The PDK used here is IHP SG13G2 with a modified .lib file: the timing, capacitance and power values were changed, while the .lef, .gds and wire RC files are unchanged. All results below are for the modified .lib, and differ from what the original PDK gives.

<file path="config.mk">
export PLATFORM = ihp-sg13g2
export DESIGN_NAME = cstn_fetch_arbiter
export DESIGN_NICKNAME = d
export VERILOG_FILES = /design/src/rtl/cstn_pkg.sv /design/src/rtl/cstn_fetch_addr_gen.sv /design/src/rtl/cstn_fetch_arbiter.sv
export SDC_FILE = /design/constraint.sdc
export NUM_CORES = 1
export LEC_CHECK = 0
export ABC_CLOCK_PERIOD_IN_PS = 1900
export BUFFER_PORTS_ARGS = -buffer_cell sg13g2_buf_2
export CAP_MARGIN = 15
export CORE_MARGIN = 20
export CORE_UTILIZATION = 58
export CTS_BUF_LIST = sg13g2_buf_4
export CTS_CLUSTER_SIZE = 8
export DETAILED_ROUTE_END_ITERATION = 10
export LIB_FILES = /design/modified/sg13g2_stdcell_typ_1p20V_25C.lib
export PLACE_DENSITY_LB_ADDON = 0.05
export SYNTH_ARGS = -nofsm -noshare
export SYNTH_HDL_FRONTEND = slang
export SYNTH_HIERARCHICAL = 1
export SYNTH_SLANG_ARGS = --single-unit
</file>
<file path="constraint.sdc">
create_clock -name clk -period 1.9 [get_ports clk]
set_input_delay 0.19 -clock clk [delete_from_list [all_inputs] [get_ports clk]]
set_output_delay 0.19 -clock clk [all_outputs]
set_load 0.02 [all_outputs]
</file>
<file path="src/rtl/cstn_pkg.sv">
// Panel geometry shared with the CSTN timing generator, plus the fetch FSM state type.
package cstn_pkg;

  localparam int unsigned LINE_WORDS = 240;
  localparam int unsigned V_HALF     = 240;
  localparam int unsigned FB_WORDS   = 2 * V_HALF * LINE_WORDS;

  typedef enum logic [1:0] {
    ST_IDLE    = 2'd0,
    ST_FETCH_U = 2'd1,
    ST_FETCH_L = 2'd2,
    ST_DRAIN   = 2'd3
  } fetch_state_e;

endpackage

</file>
<file path="src/rtl/cstn_fetch_addr_gen.sv">
// Framebuffer read addressing for one dual-scan line (upper row, then lower row)
// and the one-cycle delayed line-buffer write strobe/address pipeline.
module cstn_fetch_addr_gen
  import cstn_pkg::*;
#(
  parameter int unsigned ADDR_W = 17,
  parameter int unsigned LB_AW  = 8,
  parameter int unsigned IDX_W  = 8
) (
  input  logic              clk,
  input  logic              reset,
  input  logic              load,
  input  logic [IDX_W-1:0]  load_idx,
  input  logic              issue,
  input  logic              bank,
  output logic [ADDR_W-1:0] rd_addr,
  output logic              last_word_c,
  output logic              lb_we,
  output logic              lb_bank,
  output logic              lb_half,
  output logic [LB_AW-1:0]  lb_addr
);

  localparam int unsigned HALF_OFS = V_HALF * LINE_WORDS;

  logic [ADDR_W-1:0] base;
  logic [LB_AW-1:0]  word;
  logic              half;

  assign last_word_c = (word == LB_AW'(LINE_WORDS - 1));

  // Row base is a registered constant multiply taken once per line, off the issue path.
  always_ff @(posedge clk) begin
    if (reset) begin
      base    <= '0;
      rd_addr <= '0;
      word    <= '0;
      half    <= 1'b0;
      lb_we   <= 1'b0;
      lb_bank <= 1'b0;
      lb_half <= 1'b0;
      lb_addr <= '0;
    end else begin
      lb_we <= issue;
      if (issue) begin
        lb_bank <= bank;
        lb_half <= half;
        lb_addr <= word;
      end

      if (load) begin
        base    <= ADDR_W'(load_idx) * ADDR_W'(LINE_WORDS);
        rd_addr <= ADDR_W'(load_idx) * ADDR_W'(LINE_WORDS);
        word    <= '0;
        half    <= 1'b0;
      end else if (issue) begin
        if (last_word_c) begin
          word <= '0;
          if (!half) begin
            half    <= 1'b1;
            rd_addr <= base + ADDR_W'(HALF_OFS);
          end
        end else begin
          word    <= word + LB_AW'(1);
          rd_addr <= rd_addr + ADDR_W'(1);
        end
      end
    end
  end

endmodule

</file>
<file path="src/rtl/cstn_fetch_arbiter.sv">
// Single-port framebuffer arbiter: display line fetch into a ping-pong line buffer
// with priority, host pixel writes in guaranteed slots and whenever no fetch runs.
module cstn_fetch_arbiter
  import cstn_pkg::*;
#(
  parameter int unsigned DATA_W     = 8,
  parameter int unsigned ADDR_W     = 17,
  parameter int unsigned LB_AW      = 8,
  parameter int unsigned HOST_SHARE = 4
) (
  input  logic              clk,
  input  logic              reset,
  input  logic              line_start,
  input  logic [7:0]        line_idx,
  input  logic              wr_valid,
  output logic              wr_ready,
  input  logic [ADDR_W-1:0] wr_addr,
  input  logic [DATA_W-1:0] wr_data,
  output logic              wr_err,
  output logic              mem_en,
  output logic              mem_we,
  output logic [ADDR_W-1:0] mem_addr,
  output logic [DATA_W-1:0] mem_wdata,
  input  logic [DATA_W-1:0] mem_rdata,
  output logic              lb_we,
  output logic              lb_bank,
  output logic              lb_half,
  output logic [LB_AW-1:0]  lb_addr,
  output logic [DATA_W-1:0] lb_data,
  output logic              disp_bank,
  output logic              line_ready,
  output logic              underrun
);

  localparam int unsigned SLOT_W = (HOST_SHARE > 1) ? $clog2(HOST_SHARE) : 1;
  localparam logic [SLOT_W-1:0] SLOT_HOST = SLOT_W'(HOST_SHARE - 1);

  fetch_state_e      state;
  logic              fetch_bank;
  logic [SLOT_W-1:0] slot;
  logic [ADDR_W-1:0] rd_addr;
  logic              last_word_c;

  logic fetching_c;
  logic host_slot_c;
  logic start_ok_c;
  logic in_range_c;
  logic grant_c;
  logic host_wr_c;
  logic issue_c;

  // Slot arbitration: an unclaimed host slot falls back to the fetch.
  always_comb begin
    fetching_c  = (state == ST_FETCH_U) || (state == ST_FETCH_L);
    host_slot_c = !fetching_c || (slot == SLOT_HOST);
    start_ok_c  = line_start && (32'(line_idx) < V_HALF);
    in_range_c  = (wr_addr < ADDR_W'(FB_WORDS));
    grant_c     = !reset && wr_valid && host_slot_c;
    host_wr_c   = grant_c && in_range_c;
    issue_c     = !reset && fetching_c && !(host_slot_c && wr_valid);

    wr_ready  = grant_c;
    mem_en    = issue_c || host_wr_c;
    mem_we    = host_wr_c;
    mem_addr  = host_wr_c ? wr_addr : rd_addr;
    mem_wdata = host_wr_c ? wr_data : '0;
  end

  assign lb_data = mem_rdata;

  // Fetch sequencing; a new valid line_start always wins and restarts the fetch.
  always_ff @(posedge clk) begin
    if (reset) begin
      state      <= ST_IDLE;
      fetch_bank <= 1'b0;
      disp_bank  <= 1'b0;
      slot       <= '0;
      underrun   <= 1'b0;
      line_ready <= 1'b0;
      wr_err     <= 1'b0;
    end else begin
      line_ready <= 1'b0;
      wr_err     <= grant_c && !in_range_c;

      // The first cycle of a fetch is offered to the host, so host latency stays bounded.
      if (start_ok_c) begin
        slot <= SLOT_HOST;
      end else if (fetching_c) begin
        slot <= (slot == SLOT_HOST) ? '0 : slot + SLOT_W'(1);
      end

      if (start_ok_c) begin
        if (state != ST_IDLE) begin
          underrun <= 1'b1;
        end
        fetch_bank <= !fetch_bank;
        state      <= ST_FETCH_U;
      end else begin
        case (state)
          ST_FETCH_U: begin
            if (issue_c && last_word_c) begin
              state <= ST_FETCH_L;
            end
          end
          ST_FETCH_L: begin
            if (issue_c && last_word_c) begin
              state <= ST_DRAIN;
            end
          end
          ST_DRAIN: begin
            line_ready <= 1'b1;
            disp_bank  <= fetch_bank;
            state      <= ST_IDLE;
          end
          default: begin
            state <= ST_IDLE;
          end
        endcase
      end
    end
  end

  cstn_fetch_addr_gen #(
    .ADDR_W (ADDR_W),
    .LB_AW  (LB_AW),
    .IDX_W  (8)
  ) u_addr_gen (
    .clk         (clk),
    .reset       (reset),
    .load        (start_ok_c),
    .load_idx    (line_idx),
    .issue       (issue_c),
    .bank        (fetch_bank),
    .rd_addr     (rd_addr),
    .last_word_c (last_word_c),
    .lb_we       (lb_we),
    .lb_bank     (lb_bank),
    .lb_half     (lb_half),
    .lb_addr     (lb_addr)
  );

endmodule
</file>
<file path="ihp-sg13g2_excerpts/config.mk">
# Excerpt of ihp-sg13g2/config.mk
# A value set with ?= is a default, which the design's own settings replace.
export DONT_USE_CELLS += \
sg13g2_lgcp_1 \
sg13g2_sighold \
sg13g2_slgcp_1 \
sg13g2_dfrbp_2
export MIN_ROUTING_LAYER    ?= Metal2
export MAX_ROUTING_LAYER    ?= Metal5
</file>
<file path="ihp-sg13g2_excerpts/tech.lef">
# Excerpt of ihp-sg13g2/lef/sg13g2_tech.lef
LAYER Metal2
  TYPE ROUTING ;
  DIRECTION VERTICAL ;
  PITCH 0.48 ;
  WIDTH 0.20 ;
END Metal2
LAYER Metal3
  TYPE ROUTING ;
  DIRECTION HORIZONTAL ;
  PITCH 0.42 ;
  WIDTH 0.20 ;
END Metal3
LAYER Metal4
  TYPE ROUTING ;
  DIRECTION VERTICAL ;
  PITCH 0.48 ;
  WIDTH 0.20 ;
END Metal4
LAYER Metal5
  TYPE ROUTING ;
  DIRECTION HORIZONTAL ;
  PITCH 0.42 ;
  WIDTH 0.20 ;
END Metal5
# Excerpt of ihp-sg13g2/lef/sg13g2_stdcell.lef
SITE CoreSite
  CLASS CORE ;
  SIZE 0.48 BY 3.78 ;
END CoreSite
</file>
<file path="ihp-sg13g2_excerpts/setRC.tcl">
# Excerpt of ihp-sg13g2/setRC.tcl
# kohm/um and pF/um, for estimates until the routed wires are extracted.
set_layer_rc -layer Metal2 -resistance 2.53519E-03 -capacitance 1.69121E-04
set_layer_rc -layer Metal3 -resistance 1.54329E-03 -capacitance 1.82832E-04
set_layer_rc -layer Metal4 -resistance 6.31424E-04 -capacitance 1.66454E-04
set_layer_rc -layer Metal5 -resistance 6.84051E-04 -capacitance 8.57431E-05
set_wire_rc -signal -resistance 2.07259E-03 -capacitance 1.73072E-04
set_wire_rc -clock -resistance 2.48603E-03 -capacitance 1.44812E-04
</file>
<file path="ihp-sg13g2_excerpts/modified/cells.lib">
/* Modified .lib (not the original IHP SG13G2 values) */
/* Excerpt of the modified library that the flow read. Cells: for some kinds of gate, the type with
   the most instances after synthesis of run 1. Some cells of the worst setup path after layout of
   run 1 are included. Some of that path's arcs have their delay table, with only the index points
   near the path's slews and loads. Of an arc's conditions, only those that set its delay on the
   path are kept. The other tables are samples, cut to their first index points. Everything else is
   left out. */
/* /design/modified/sg13g2_stdcell_typ_1p20V_25C.lib (modified) */
library (sg13g2_stdcell_typ_1p20V_25C) {
  delay_model : table_lookup;
  capacitive_load_unit (1,pf);
  leakage_power_unit : "1pW";
  time_unit : "1ns";
  voltage_unit : "1V";
  input_threshold_pct_fall : 50;
  input_threshold_pct_rise : 50;
  nom_voltage : 1.2;
  output_threshold_pct_fall : 50;
  output_threshold_pct_rise : 50;
  slew_lower_threshold_pct_fall : 20;
  slew_lower_threshold_pct_rise : 20;
  slew_upper_threshold_pct_fall : 80;
  slew_upper_threshold_pct_rise : 80;
  power_lut_template (POWER_7x7ds1) {
    variable_1 : input_transition_time;
    variable_2 : total_output_net_capacitance;
  }
  lu_table_template (TIMING_DELAY_7x7ds1) {
    variable_1 : input_net_transition;
    variable_2 : total_output_net_capacitance;
  }
  power_lut_template (passive_POWER_7x1ds1) {
    variable_1 : input_transition_time;
  }
  cell (sg13g2_a21o_1) {
    area : 12.7008;
    pin (X) {
      direction : "output";
      function : "((A1*A2)+B1)";
      timing () {
        related_pin : "A2";
        timing_sense : positive_unate;
        timing_type : combinational;
        when : "!B1";
        cell_fall (TIMING_DELAY_7x7ds1) {
          index_1 ("0.0186, 0.0966");
          index_2 ("0.001, 0.0234");
          values ( \
            "0.120664, 0.19804", \
            "0.158165, 0.23633" \
          );
        }
      }
    }
    pin (A1) {
      direction : "input";
      capacitance : 0.00239147;
    }
    pin (A2) {
      direction : "input";
      capacitance : 0.00247046;
    }
    pin (B1) {
      direction : "input";
      capacitance : 0.00231583;
    }
  }
  cell (sg13g2_a21oi_1) {
    area : 9.072;
    cell_leakage_power : 83.5682;
    pin (Y) {
      direction : "output";
      function : "!((A1*A2)+B1)";
      timing () {
        related_pin : "A1";
        timing_sense : negative_unate;
        timing_type : combinational;
        cell_fall (TIMING_DELAY_7x7ds1) {
          index_1 ("0.174, 0.3294");
          index_2 ("0.001, 0.0234");
          values ( \
            "0.10424, 0.255883", \
            "0.13455, 0.326102" \
          );
        }
      }
      internal_power () {
        related_pin : "B1";
        rise_power (POWER_7x7ds1) {
          index_1 ("0.0186, 0.0966, 0.174");
          index_2 ("0.001, 0.0234, 0.039");
          values ( \
            "0.00196225, 0.00235377, 0.00231765", \
            "0.00191024, 0.00213601, 0.00217803", \
            "0.00204499, 0.00206903, 0.00212109" \
          );
        }
      }
    }
    pin (A1) {
      direction : "input";
      capacitance : 0.00265225;
    }
    pin (A2) {
      direction : "input";
      capacitance : 0.00268355;
    }
    pin (B1) {
      direction : "input";
      capacitance : 0.0025329;
    }
  }
  cell (sg13g2_and2_1) {
    area : 9.072;
    cell_leakage_power : 57.7962;
    pin (X) {
      direction : "output";
      function : "(A*B)";
      timing () {
        related_pin : "A";
        timing_sense : positive_unate;
        timing_type : combinational;
        cell_rise (TIMING_DELAY_7x7ds1) {
          index_1 ("0.0186, 0.0966");
          index_2 ("0.001, 0.0234, 0.039");
          values ( \
            "0.0543639, 0.110767, 0.146604", \
            "0.0807595, 0.137961, 0.173735" \
          );
        }
      }
    }
    pin (A) {
      direction : "input";
      capacitance : 0.00200862;
    }
    pin (B) {
      direction : "input";
      capacitance : 0.00200353;
    }
  }
  cell (sg13g2_buf_1) {
    area : 7.2576;
    cell_leakage_power : 46.3331;
    pin (X) {
      direction : "output";
      function : "A";
    }
    pin (A) {
      direction : "input";
      capacitance : 0.00219549;
    }
  }
  cell (sg13g2_buf_2) {
    area : 9.072;
    pin (X) {
      direction : "output";
      function : "A";
      timing () {
        related_pin : "A";
        timing_sense : positive_unate;
        timing_type : combinational;
        cell_rise (TIMING_DELAY_7x7ds1) {
          index_1 ("0.0966, 0.174, 0.3294");
          index_2 ("0.001, 0.0468, 0.078");
          values ( \
            "0.0701313, 0.123542, 0.15633", \
            "0.0882998, 0.142822, 0.17566", \
            "0.114594, 0.172288, 0.204591" \
          );
        }
      }
    }
    pin (A) {
      direction : "input";
      capacitance : 0.00254068;
    }
  }
  cell (sg13g2_dfrbpq_1) {
    area : 48.9888;
    cell_leakage_power : 413.518;
    pin (Q) {
      direction : "output";
      function : "IQ";
      timing () {
        related_pin : "CLK";
        timing_sense : non_unate;
        timing_type : rising_edge;
        cell_fall (TIMING_DELAY_7x7ds1) {
          index_1 ("0.0186, 0.0966");
          index_2 ("0.001, 0.0234, 0.039");
          values ( \
            "0.135771, 0.184024, 0.214483", \
            "0.168867, 0.217231, 0.247811" \
          );
        }
      }
    }
    pin (CLK) {
      direction : "input";
      capacitance : 0.00202187;
      internal_power () {
        rise_power (passive_POWER_7x1ds1) {
          index_1 ("0.0186, 0.0966, 0.174");
          values ( \
            "0.0107154, 0.0103407, 0.0103663" \
          );
        }
      }
    }
    pin (D) {
      direction : "input";
      capacitance : 0.00103632;
    }
    pin (RESET_B) {
      direction : "input";
      capacitance : 0.00371326;
    }
    ff (IQ,IQN) {
      clear : "RESET_B'";
      clocked_on : "CLK";
      next_state : "D";
    }
  }
  cell (sg13g2_inv_1) {
    area : 5.4432;
    cell_leakage_power : 25.8313;
    pin (Y) {
      direction : "output";
      function : "!(A)";
      timing () {
        related_pin : "A";
        timing_sense : negative_unate;
        timing_type : combinational;
        cell_fall (TIMING_DELAY_7x7ds1) {
          index_1 ("0.0186, 0.0966, 0.174");
          index_2 ("0.0234, 0.039");
          values ( \
            "0.0663763, 0.0980794", \
            "0.108422, 0.143043", \
            "0.139743, 0.180478" \
          );
        }
      }
    }
    pin (A) {
      direction : "input";
      capacitance : 0.00252336;
    }
  }
  cell (sg13g2_mux2_1) {
    area : 18.144;
    cell_leakage_power : 152.73;
    pin (X) {
      direction : "output";
      function : "(!S*A0)+(S*A1)";
      timing () {
        related_pin : "A0";
        timing_sense : positive_unate;
        timing_type : combinational;
        cell_rise (TIMING_DELAY_7x7ds1) {
          index_1 ("0.0186, 0.0966");
          index_2 ("0.001, 0.0234");
          values ( \
            "0.0754296, 0.142855", \
            "0.109336, 0.177079" \
          );
        }
      }
    }
    pin (A0) {
      direction : "input";
      capacitance : 0.00197419;
    }
    pin (A1) {
      direction : "input";
      capacitance : 0.00204807;
    }
    pin (S) {
      direction : "input";
      capacitance : 0.00358572;
    }
  }
  cell (sg13g2_nand2_1) {
    area : 7.2576;
    cell_leakage_power : 41.4353;
    pin (Y) {
      direction : "output";
      function : "!(A*B)";
      timing () {
        related_pin : "A";
        timing_sense : negative_unate;
        timing_type : combinational;
        cell_rise (TIMING_DELAY_7x7ds1) {
          index_1 ("0.0186, 0.0966");
          index_2 ("0.001, 0.0234, 0.039");
          values ( \
            "0.0236267, 0.0903347, 0.1353", \
            "0.0454538, 0.134694, 0.181263" \
          );
        }
      }
    }
    pin (A) {
      direction : "input";
      capacitance : 0.00204901;
    }
    pin (B) {
      direction : "input";
      capacitance : 0.00211447;
    }
  }
  cell (sg13g2_nor2_1) {
    area : 7.2576;
    cell_leakage_power : 31.5109;
    pin (Y) {
      direction : "output";
      function : "!(A+B)";
    }
    pin (A) {
      direction : "input";
      capacitance : 0.00273661;
    }
    pin (B) {
      direction : "input";
      capacitance : 0.00262715;
    }
  }
  cell (sg13g2_nor3_1) {
    area : 9.072;
    pin (Y) {
      direction : "output";
      function : "!(A+B+C)";
      timing () {
        related_pin : "B";
        timing_sense : negative_unate;
        timing_type : combinational;
        cell_rise (TIMING_DELAY_7x7ds1) {
          index_1 ("0.0186, 0.0966");
          index_2 ("0.001, 0.0234");
          values ( \
            "0.0848813, 0.321496", \
            "0.114815, 0.355684" \
          );
        }
      }
    }
    pin (A) {
      direction : "input";
      capacitance : 0.00270988;
    }
    pin (B) {
      direction : "input";
      capacitance : 0.00272003;
    }
    pin (C) {
      direction : "input";
      capacitance : 0.00260888;
    }
  }
  cell (sg13g2_o21ai_1) {
    area : 9.072;
    cell_leakage_power : 83.5824;
    pin (Y) {
      direction : "output";
      function : "!((A1+A2)*B1)";
      timing () {
        related_pin : "A1";
        timing_sense : negative_unate;
        timing_type : combinational;
        cell_rise (TIMING_DELAY_7x7ds1) {
          index_1 ("0.0186, 0.0966, 0.174");
          index_2 ("0.001, 0.0234");
          values ( \
            "0.0494627, 0.165484", \
            "0.0705577, 0.189464", \
            "0.0842742, 0.209986" \
          );
        }
      }
      internal_power () {
        related_pin : "B1";
        rise_power (POWER_7x7ds1) {
          index_1 ("0.0186, 0.0966");
          index_2 ("0.001, 0.0234");
          values ( \
            "0.00165709, 0.00215961", \
            "0.00150703, 0.00192866" \
          );
        }
      }
    }
    pin (A1) {
      direction : "input";
      capacitance : 0.00323669;
    }
    pin (A2) {
      direction : "input";
      capacitance : 0.00320698;
    }
    pin (B1) {
      direction : "input";
      capacitance : 0.00308124;
    }
  }
  cell (sg13g2_or2_1) {
    area : 9.072;
    cell_leakage_power : 78.1286;
    pin (X) {
      direction : "output";
      function : "(A+B)";
      timing () {
        related_pin : "A";
        timing_sense : positive_unate;
        timing_type : combinational;
        cell_rise (TIMING_DELAY_7x7ds1) {
          index_1 ("0.0186, 0.0966, 0.174");
          index_2 ("0.001, 0.0234");
          values ( \
            "0.0377657, 0.0819685", \
            "0.0626654, 0.107219", \
            "0.078723, 0.123859" \
          );
        }
      }
    }
    pin (A) {
      direction : "input";
      capacitance : 0.00234531;
    }
    pin (B) {
      direction : "input";
      capacitance : 0.00218226;
    }
  }
  cell (sg13g2_tiehi) {
    area : 7.2576;
    cell_leakage_power : 40.0656;
    pin (L_HI) {
      direction : "output";
      function : "1";
    }
  }
  cell (sg13g2_xnor2_1) {
    area : 14.5152;
    cell_leakage_power : 75.9591;
    pin (Y) {
      direction : "output";
      function : "!(A^B)";
      timing () {
        related_pin : "A";
        timing_sense : positive_unate;
        timing_type : combinational;
        when : "B";
        cell_fall (TIMING_DELAY_7x7ds1) {
          index_1 ("0.0186, 0.0966");
          index_2 ("0.001, 0.0234");
          values ( \
            "0.0847197, 0.19986", \
            "0.127013, 0.242396" \
          );
        }
      }
    }
    pin (A) {
      direction : "input";
      capacitance : 0.00528448;
    }
    pin (B) {
      direction : "input";
      capacitance : 0.00478301;
    }
  }
}
</file>
Results with the modified .lib:
== Cells and area after synthesis of run 1, for the excerpt's cell types ==
Cells by type
  dfrbpq_1: count 58, total area 2841.4 µm²
  nand2_1: count 57, total area 413.7 µm²
  a21oi_1: count 53, total area 480.8 µm²
  o21ai_1: count 49, total area 444.5 µm²
  nor2_1: count 40, total area 290.3 µm²
  buf_1: count 34, total area 246.8 µm²
  inv_1: count 27, total area 147.0 µm²
  a21o_1: count 23, total area 292.1 µm²
  and2_1: count 22, total area 199.6 µm²
  xnor2_1: count 21, total area 304.8 µm²
  mux2_1: count 17, total area 308.4 µm²
  buf_2: count 15, total area 136.1 µm²
  nor3_1: count 15, total area 136.1 µm²
  or2_1: count 10, total area 90.7 µm²
  tiehi: count 2, total area 14.5 µm²
  other types (22): count 137, total area 1713.9 µm²
  all cells: count 580, total area 8060.7 µm²

== Cell delays on the worst setup path of the routed design of run 1 ==
Loads are pin plus wire capacitance. Wire resistance can move a delay away from a plain table lookup.
Launch
  kind: register to register
  launch clock arrival: 0.1902 ns
Arcs
  dfrbpq_1: arc CLK -> Q, edge in and out rise -> fall, input wire delay 0.0000 ns, input slew 0.0260 ns, output load 0.0328 pF, cell delay 0.2052 ns
  xnor2_1: arc A -> Y, edge in and out fall -> fall, input wire delay 0.0004 ns, input slew 0.0931 ns, output load 0.0074 pF, cell delay 0.1581 ns
  nor3_1: arc B -> Y, edge in and out fall -> rise, input wire delay 0.0001 ns, input slew 0.0825 ns, output load 0.0130 pF, cell delay 0.2384 ns
  buf_2: arc A -> X, edge in and out rise -> rise, input wire delay 0.0001 ns, input slew 0.2326 ns, output load 0.0260 pF, cell delay 0.1284 ns
  inv_1: arc A -> Y, edge in and out rise -> fall, input wire delay 0.0004 ns, input slew 0.0509 ns, output load 0.0276 pF, cell delay 0.0925 ns
  buf_1: arc A -> X, edge in and out fall -> fall, input wire delay 0.0003 ns, input slew 0.0848 ns, output load 0.0354 pF, cell delay 0.1226 ns
  nor2_1: arc A -> Y, edge in and out fall -> rise, input wire delay 0.0004 ns, input slew 0.0863 ns, output load 0.0206 pF, cell delay 0.2175 ns
  a21oi_1: arc A1 -> Y, edge in and out rise -> fall, input wire delay 0.0002 ns, input slew 0.2213 ns, output load 0.0047 pF, cell delay 0.1403 ns
  a21o_1: arc A2 -> X, edge in and out fall -> fall, input wire delay 0.0000 ns, input slew 0.0957 ns, output load 0.0017 pF, cell delay 0.1602 ns
At the end point
  arrival: 1.6552 ns
  data required time: 1.9911 ns
  slack: 0.3359 ns

Results with the modified .lib:
==> impl_metrics.toml, run 1 <==
[placed_design]
placed_cells_incl_taps = 706
place_hpwl_um = 13500
gp_congestion = 0.519
dpl_worst_slack_ns = 0.243
portBuffers = 79

[finish]
diodes = 0
seq_area_um2 = 2840
layoutNonFillerInstCount = 729
syn_to_final_growth_pct = 14.5
nFillCells = 676
multiInputGateArea_um2 = 4450
final_nets = 770
layout-drive-gt1-share = 0.150

[yosys]
syn-cell-area_um2 = 8060
synth_ff_type = "dfrbpq_1"
synth.most_common_cell = "dfrbpq_1"
yosysWarnings = 4
synth_top_area_share = 0.352
synthTopCellsByCount = "dfrbpq_1, nand2_1, a21oi_1"
syn_inst = 580
ys_seq_area_frac = 0.352
yosysTopAreaCell = "dfrbpq_1"
yosys_register_bits = 58
ys_types = 37
avgSynthCellArea_um2 = 13.9
synth.area.top_cells = "dfrbpq_1, a21oi_1, o21ai_1"

[detailed_routing]
initialDrtViolationCount = 254
routed_wl_um = 16700
drc_errors = 0
avgViaCountPerCell = 6.00
drt_pass1_iterations = 4
drt-wirelength-per-cell_um = 22.8
antenna_left = 0
vias = 4371

[setup_path]
startpoint_type = "flop"
crit_required_ns = 1.99
cpMaxStageDelayCell = "nor3_1"
rr_endpoint = "u_addr_gen/rd_addr[15]"
crit_arrival_ns = 1.66
cp_max_fo = 8
critical_path_class = "reg -> reg"
critPathMaxStageDelay_ns = 0.24
path_cells = "xnor2_1 > nor3_1 > buf_2 > inv_1 > buf_1 > nor2_1 > a21oi_1 > a21o_1"
critPathBufInv = 3
reg2regPathDepth = 8
r2r_start = "state[0]"
crit_path_end_kind = "flop"
r2r_setup_slack_ns = 0.34
path_delay_family = "simple AND/OR/NAND/NOR gates"

[run_status]
outcome = "finished, violations left"
violations = "fanout limit"

[clock_network]
cts-root-buf = "buf_4"
cts.reportedPaths.clkPinSlew_ns = 0.03
cts_inserted_buffers = 17
cts-hold-fix-buffers = 0
cts_resized = 0
clock_path_buffers = 2
clk_latency_ns = 0.19
post-cts-setup-buffers = 0
cts.sinks = 58
htreeDepth = 4
tritoncts = "built"

[sta]
fin_crit_sh = 0.823
hold_viol = 0
setup_violations = 0
fmax_mhz = 639
drv_fanout = 1
rsz0062_at_grt = "no"
slew_headroom = 0.893
tightest_slew_ns = 0.269
fin_setup_tns_ns = 0
finalCriticalPeriod_ns = 1.56
clock-skew-final_ns = 0.00585
drv_slew = 0
setup_slack_ns = 0.336

[grt]
antenna_found_initial = 0
grt_max_degree = 17
first_global_vias = 4340
grt_pass1_wl_um = 26400
grt-ovfl-total = 0
grtUsageTotal = 0.0913

[floorplanning]
core_um2 = 13300
die_area_um2 = 24900
die_x_um = 158
die_h_um = 158
num_rows = 30
start_util = 0.604
ios = 96
taps = 0

[min_path]
hold_class = "in -> reg"
hold_depth = 2
holdPathEnd = "underrun"
min_from = "reset"

[pwr]
power.leakage_nw = 194
peakVddDrop_mv = 4.87
total_power_mw = 2.59
power_density_nw_per_um2 = 280

[run]
maxCapViolCount = 0
==> cell usage in the layout (no fill, tap or decap), types with 22 or more instances in the layout <==
master and instances:
a21o_1 23, a21oi_1 53, and2_1 22, buf_1 46, buf_2 81, dfrbpq_1 58, inv_1 33, nand2_1 57
nor2_1 40, nor2b_1 23, o21ai_1 49, tiehi 58
==> worst max path at each step <==
stage | from | endpoint | cells after the start
2_1_floorplan | state[0] | u_addr_gen/word[7] | 9
3_5_place_dp | line_idx[6] | u_addr_gen/rd_addr[14] | 10
6_report | state[0] | u_addr_gen/rd_addr[15] | 8
4_1_cts | state[0] | u_addr_gen/rd_addr[15] | 8
3_3_place_gp | line_idx[6] | u_addr_gen/rd_addr[14] | 10
5_1_grt | state[0] | u_addr_gen/word[7] | 8
==> cell type report <==
type | count | share of cell area
clock inverter | 6 | 0.00354
inverter | 28 | 0.0179
sequential | 58 | 0.308
tie | 58 | 0.0456
timing repair buffer | 127 | 0.116
clock buffer | 17 | 0.0267
multi-input combinational | 435 | 0.483
==> through the flow <==
step                cell area, um^2  hold WS (ns)  utilization
floorplan                      8470         0.229            -
global placement               8950         0.243        0.671
detailed placement             8950         0.254        0.671
CTS                            9230         0.141        0.692
global route                   9230         0.141        0.692
finish                         9230         0.146        0.692
==> metal layers <==
metal	up-vias	routed length, um	global-route usage
Metal5	-	14	0
Metal4	2	664	0.00223
Metal1	2258	-	-
Metal2	1971	8360	0.225
Metal3	140	7610	0.147
==> worst register-to-register path: cells and delay by family (launching register included) <==
family / cells / stage delay (ns)
and+or+nand+nor: 2 / 0.46
buffers and inverters: 3 / 0.34
AOI/OAI and AO/OA: 2 / 0.30
DFF: 1 / 0.21
xor gates and xnor gates: 1 / 0.16
==> kinds of logic (layout without fill, tap and decap cells) <==
group / after synthesis / in the layout / share of synthesized area
xor gates and xnor gates: 31 / 31 / 0.0558
other: 2 / 58 / 0.00180
and+or+nand+nor: 230 / 230 / 0.257
AOI/OAI and AO/OA: 156 / 156 / 0.199
DFF: 58 / 58 / 0.352
muxes: 18 / 18 / 0.0407
buffers and inverters: 85 / 178 / 0.0934
==> state kept, by name, indices dropped and copies added (netlist names) <==
| register | count |
|---|---|
| u_addr_gen/lb_half | 1 |
| u_addr_gen/lb_we | 1 |
| line_ready | 1 |
| u_addr_gen/base | 12 |
| fetch_bank | 1 |
| wr_err | 1 |
| state | 2 |
| slot | 2 |
| u_addr_gen/rd_addr | 17 |
| underrun | 1 |
| disp_bank | 1 |
| u_addr_gen/lb_bank | 1 |
| u_addr_gen/word | 8 |
| u_addr_gen/half | 1 |
| u_addr_gen/lb_addr | 8 |
==> power by group <==
group | switching, mW | internal (mW)
registers | 0.0368 | 1.68
logic | 0.237 | 0.139
clock network | 0.270 | 0.229
Power figures use the tool's default switching activity.
==> run 2, diff against run 1 <==
Settings changed: ABC_CLOCK_PERIOD_IN_PS 1900 to 1600.
Clock period 1.9 ns to 1.6 ns, I/O delays scaled along.
Results with the modified .lib:
==> impl_metrics.toml, run 2 (synthesized netlist as in run 1, its figures left out) <==
[run_status]
outcome = "finished, violations left"
violations = "fanout limit"

[pwr]
switching_power_uw = 638
p_int_mw = 2.43
power_density_nw_per_um2 = 328
power_switching_share = 0.208
total_power_mw = 3.07
peakVddDrop_mv = 3.32
power.leakage_nw = 186
clkPwrFrac = 0.191
power_frac_seq = 0.663
p_comb_frac = 0.146

[finish]
largest_reg_flops = 17
top_regs = "u_addr_gen/rd_addr x17, u_addr_gen/base x12"
syn_to_final_growth_pct = 15.9
regMostFlops = "u_addr_gen/rd_addr"
final_nets = 785
final_common_cell = "buf_2"
nFillCells = 695
layout-drive-gt1-share = 0.152
final_cell_mix = "buf_2, dfrbpq_1, tiehi, buf_1, nand2_1"
diodes = 0

[clock_network]
cts_inserted_buffers = 17
cts-hold-fix-buffers = 0
cts-root-buf = "buf_4"
tritoncts = "built"
clock_path_buffers = 2
cts.sinks = 58
cts.reportedPaths.clkPinSlew_ns = 0.03
clk_latency_ns = 0.20
htreeDepth = 4

[floorplanning]
core_um2 = 13300
start_util = 0.604
taps = 0
num_rows = 30
die_x_um = 158
die_area_um2 = 24900
ios = 96
die_h_um = 158

[detailed_routing]
routed_wl_um = 16400
drc_errors = 0
dr_wl_metal3_um = 7550
drt_pass1_iterations = 4
drt-wirelength-per-cell_um = 22.0
antenna_left = 0
wl_metal2_um = 7960
vias = 4384
avgViaCountPerCell = 5.89
initialDrtViolationCount = 299
wl_metal4_um = 828

[sta]
hold_viol = 0
fmax_mhz = 693
fin_setup_tns_ns = 0
rsz0062_at_grt = "no"
clock-skew-final_ns = 0.00648
fin_crit_sh = 0.901
drv_fanout = 1
slew_headroom = 0.897
tightest_slew_ns = 0.257
finalCriticalPeriod_ns = 1.44
setup_violations = 0
drv_slew = 0

[grt]
grt_pass1_wl_um = 25900
antenna_found_initial = 0
grt-ovfl-total = 0
grtUsageTotal = 0.0899
first_global_vias = 4365
grt_max_degree = 17

[setup_path]
cp_max_fo = 8
startpoint_type = "flop"
crit_arrival_ns = 1.28
crit_required_ns = 1.44
critical_path_class = "reg -> out"
crit_path_end_kind = "primary output"

[placed_design]
portBuffers = 79
gp_congestion = 0.512
place_hpwl_um = 13300

[min_path]
hold_class = "in -> reg"

[run]
maxCapViolCount = 0
-- run 2: cell count changes in the layout (fill, tap and decap cells not counted), sizes merged --
cell,change
buf,+15
-- run 2: routing by layer --
metal   track usage  vias to the layer above  share of wire
Metal2        0.220                     1934           0.49
Metal4      0.00130                        7          0.051
Metal1            -                     2294              -
Metal5            0                        -         0.0019
Metal3        0.147                      149           0.46
-- run 2: final cells by class --
cell class	count	area, um^2	share of cell area
Clock buffer	17	247	0.0264
Inverter	28	165	0.0177
Timing Repair Buffer	142	1180	0.127
Multi-Input combinational cell	435	4460	0.477
Clock inverter	6	32.7	0.00349
Sequential cell	58	2840	0.304
Tie cell	58	421	0.0450
-- run 2: final timing paths --
kind | start | endpoint | slack (ns) | depth (start not counted)
setup reg to reg | state[0] | u_addr_gen/word[7] | 0.17 | 8
hold reg to reg | u_addr_gen/base[11] | u_addr_gen/base[11] | 0.27 | 2
setup / recovery | state[0] | mem_addr[8] | 0.16 | 8
hold / removal | reset | fetch_bank | 0.13 | 2
-- run 2: timing repair --
action / 4_1_cts / 5_1_grt
resized for setup: 0 / 1
setup buffers: 0 / 1
setup endpoints to repair: 0 / 9
-- run 2: critical path, stage by stage (launching register included) --
cell	delay, ns
dfrbpq_1	0.22
xnor2_1	0.16
o21ai_1	0.06
buf_2	0.07
nand2b_1	0.17
inv_8	0.04
buf_1	0.11
mux2_1	0.18
buf_2	0.08
-- run 2: power groups by stage --
stage / clock, mW / combinational [mW] / sequential (mW)
floorplan: 0 / 0.331 / 2.03
global placement: 0 / 0.432 / 2.05
detailed placement: 0 / 0.442 / 2.05
CTS: 0.607 / 0.445 / 2.03
global route: 0.672 / 0.504 / 2.04
finish: 0.587 / 0.448 / 2.03
-- run 2: through the flow --
stage | instances | setup WS, ns | hold slack (ns) | utilization | area, um^2
5_1_grt | 744 | 0.0173 | 0.117 | 0.701 | 9350
2_1_floorplan | 636 | 0.209 | 0.229 | - | 8470
6_report | 744 | 0.158 | 0.132 | 0.701 | 9350
3_5_place_dp | 720 | 0.0787 | 0.262 | 0.679 | 9050
4_1_cts | 743 | 0.0904 | 0.119 | 0.700 | 9330
3_3_place_gp | 720 | 0.108 | 0.244 | 0.679 | 9050
==> run 3, diff against run 2 <==
Settings changed: ABC_CLOCK_PERIOD_IN_PS 1600 to 1390.
Clock period 1.6 ns to 1.39 ns, I/O delays scaled along.
Results with the modified .lib:
==> impl_metrics.toml, run 3 (synthesized netlist as in run 1, its figures left out) <==
[detailed_routing]
avgViaCountPerCell = 5.90
wl_metal4_um = 877
drt-wirelength-per-cell_um = 22.6
dr_wl_metal3_um = 7800
drt_pass1_iterations = 5
vias = 4602
wl_metal2_um = 8990
antenna_left = 0
drc_errors = 0
routed_wl_um = 17700
initialDrtViolationCount = 276

[run_status]
outcome = "finished, violations left"
violations = "fanout limit"

[grt]
grtUsageTotal = 0.0965
first_global_vias = 4504
grt-ovfl-total = 0
antenna_found_initial = 0
grt_pass1_wl_um = 27800
grt_max_degree = 17

[pwr]
clkPwrFrac = 0.192
power_switching_share = 0.213
p_int_mw = 2.81
power.leakage_nw = 176
total_power_mw = 3.57
peakVddDrop_mv = 4.53
power_frac_seq = 0.653
switching_power_uw = 760
power_density_nw_per_um2 = 370
p_comb_frac = 0.155

[sta]
drv_slew = 0
holdWs_ns = 0.0906
hold_viol = 0
drv_fanout = 1
fmax_mhz = 759
finalCriticalPeriod_ns = 1.32
rsz0062_at_grt = "yes"
setup_slack_ns = 0.0719
clock-skew-final_ns = 0.00502
tightest_slew_ns = 0.246
fin_crit_sh = 0.948
slew_headroom = 0.902
setup_violations = 0

[floorplanning]
core_um2 = 13300
ios = 96
start_util = 0.604
die_area_um2 = 24900
die_h_um = 158
die_x_um = 158
num_rows = 30
taps = 0

[finish]
final_cell_mix = "buf_2, buf_1, tiehi"
final_nets = 821
layoutNonFillerInstCount = 780
top_regs = "u_addr_gen/rd_addr x17, u_addr_gen/base x12"
largest_reg_flops = 17
regMostFlops = "u_addr_gen/rd_addr"
design_area_um2 = 9650
nFillCells = 673
final_common_cell = "buf_2"
syn_to_final_growth_pct = 19.7
layout-drive-gt1-share = 0.164
diodes = 0

[clock_network]
cts_inserted_buffers = 17
cts.sinks = 58
tritoncts = "built"
cts.reportedPaths.clkPinSlew_ns = 0.03
htreeDepth = 4
clock_path_buffers = 2
clk_latency_ns = 0.20
cts-root-buf = "buf_4"

[setup_path]
cp_max_fo = 8
critical_path_class = "reg -> out"
path_cells = "xnor2_1 > o21ai_1 > buf_2 > nand2b_2 > buf_2 > mux2_1 > buf_2"
crit_arrival_ns = 1.18
crit_path_end_kind = "primary output"
crit_required_ns = 1.25
cp_common_cell = "buf_2"
critPathMaxStageDelay_ns = 0.17
cpMaxStageDelayCell = "mux2_1"
startpoint_type = "flop"

[placed_design]
portBuffers = 79
dpl_worst_slack_ns = -0.118
gp_congestion = 0.518
place_hpwl_um = 14000
dpl_cell_area_um2 = 9250
placed_cells_incl_taps = 745

[run]
maxCapViolCount = 0

[min_path]
hold_class = "in -> reg"
## run 3: area by class of cell
class	instances	area [um^2]	share of cell area
multi-input cells	435	4470	0.463
flip-flops and latches	58	2840	0.295
tie cells	58	421	0.0436
clock buffers	17	247	0.0256
clock inverters	6	32.7	0.00338
repair buffers	178	1480	0.153
inverters	28	165	0.0171
## run 3: per-layer routing
| layer | track usage | part of all wire |
|---|---|---|
| Metal5 | 0 | 0 |
| Metal2 | 0.246 | 0.51 |
| Metal3 | 0.149 | 0.44 |
| Metal4 | 0.00261 | 0.050 |
## run 3: critical path, delay by kind of cell, from the launching register on
kind                   cells  cell delay, ns
AO/OA/AOI/OAI              1            0.11
AND/OR/NAND/NOR            1            0.12
buffers and inverters      3            0.28
multiplexers               1            0.17
flip-flops                 1            0.16
XOR/XNOR                   1            0.15
## run 3: final timing paths
| path | start | slack [ns] | to | cells after the start |
|---|---|---|---|---|
| hold / removal | reset | 0.09 | slot[1] | 2 |
| setup / recovery | state[1] | 0.07 | mem_addr[11] | 7 |
| hold reg to reg | u_addr_gen/base[11] | 0.25 | u_addr_gen/base[11] | 2 |
| setup reg to reg | state[1] | 0.08 | u_addr_gen/word[5] | 10 |
## run 3: power groups by stage
stage / sequential, mW / combinational [mW] / clock, mW
finish: 2.33 / 0.553 / 0.685
global route: 2.34 / 0.616 / 0.774
CTS: 2.33 / 0.537 / 0.707
detailed placement: 2.35 / 0.532 / 0
global placement: 2.35 / 0.512 / 0
floorplan: 2.34 / 0.381 / 0
## run 3: timing repair
item | in CTS | in global routing
hold buffers | 0 | 0
setup endpoints to repair | 15 | 33
setup buffers | 2 | 10
hold endpoints to repair | 0 | 0
pin swaps | 2 | 13
resized for setup | 0 | 11
## run 3: per-stage QoR
step / setup TNS, ns / util
2_1_floorplan: 0 / -
3_3_place_gp: -0.0324 / 0.694
3_5_place_dp: -0.544 / 0.694
4_1_cts: 0 / 0.716
5_1_grt: -0.0631 / 0.724
6_report: 0 / 0.724
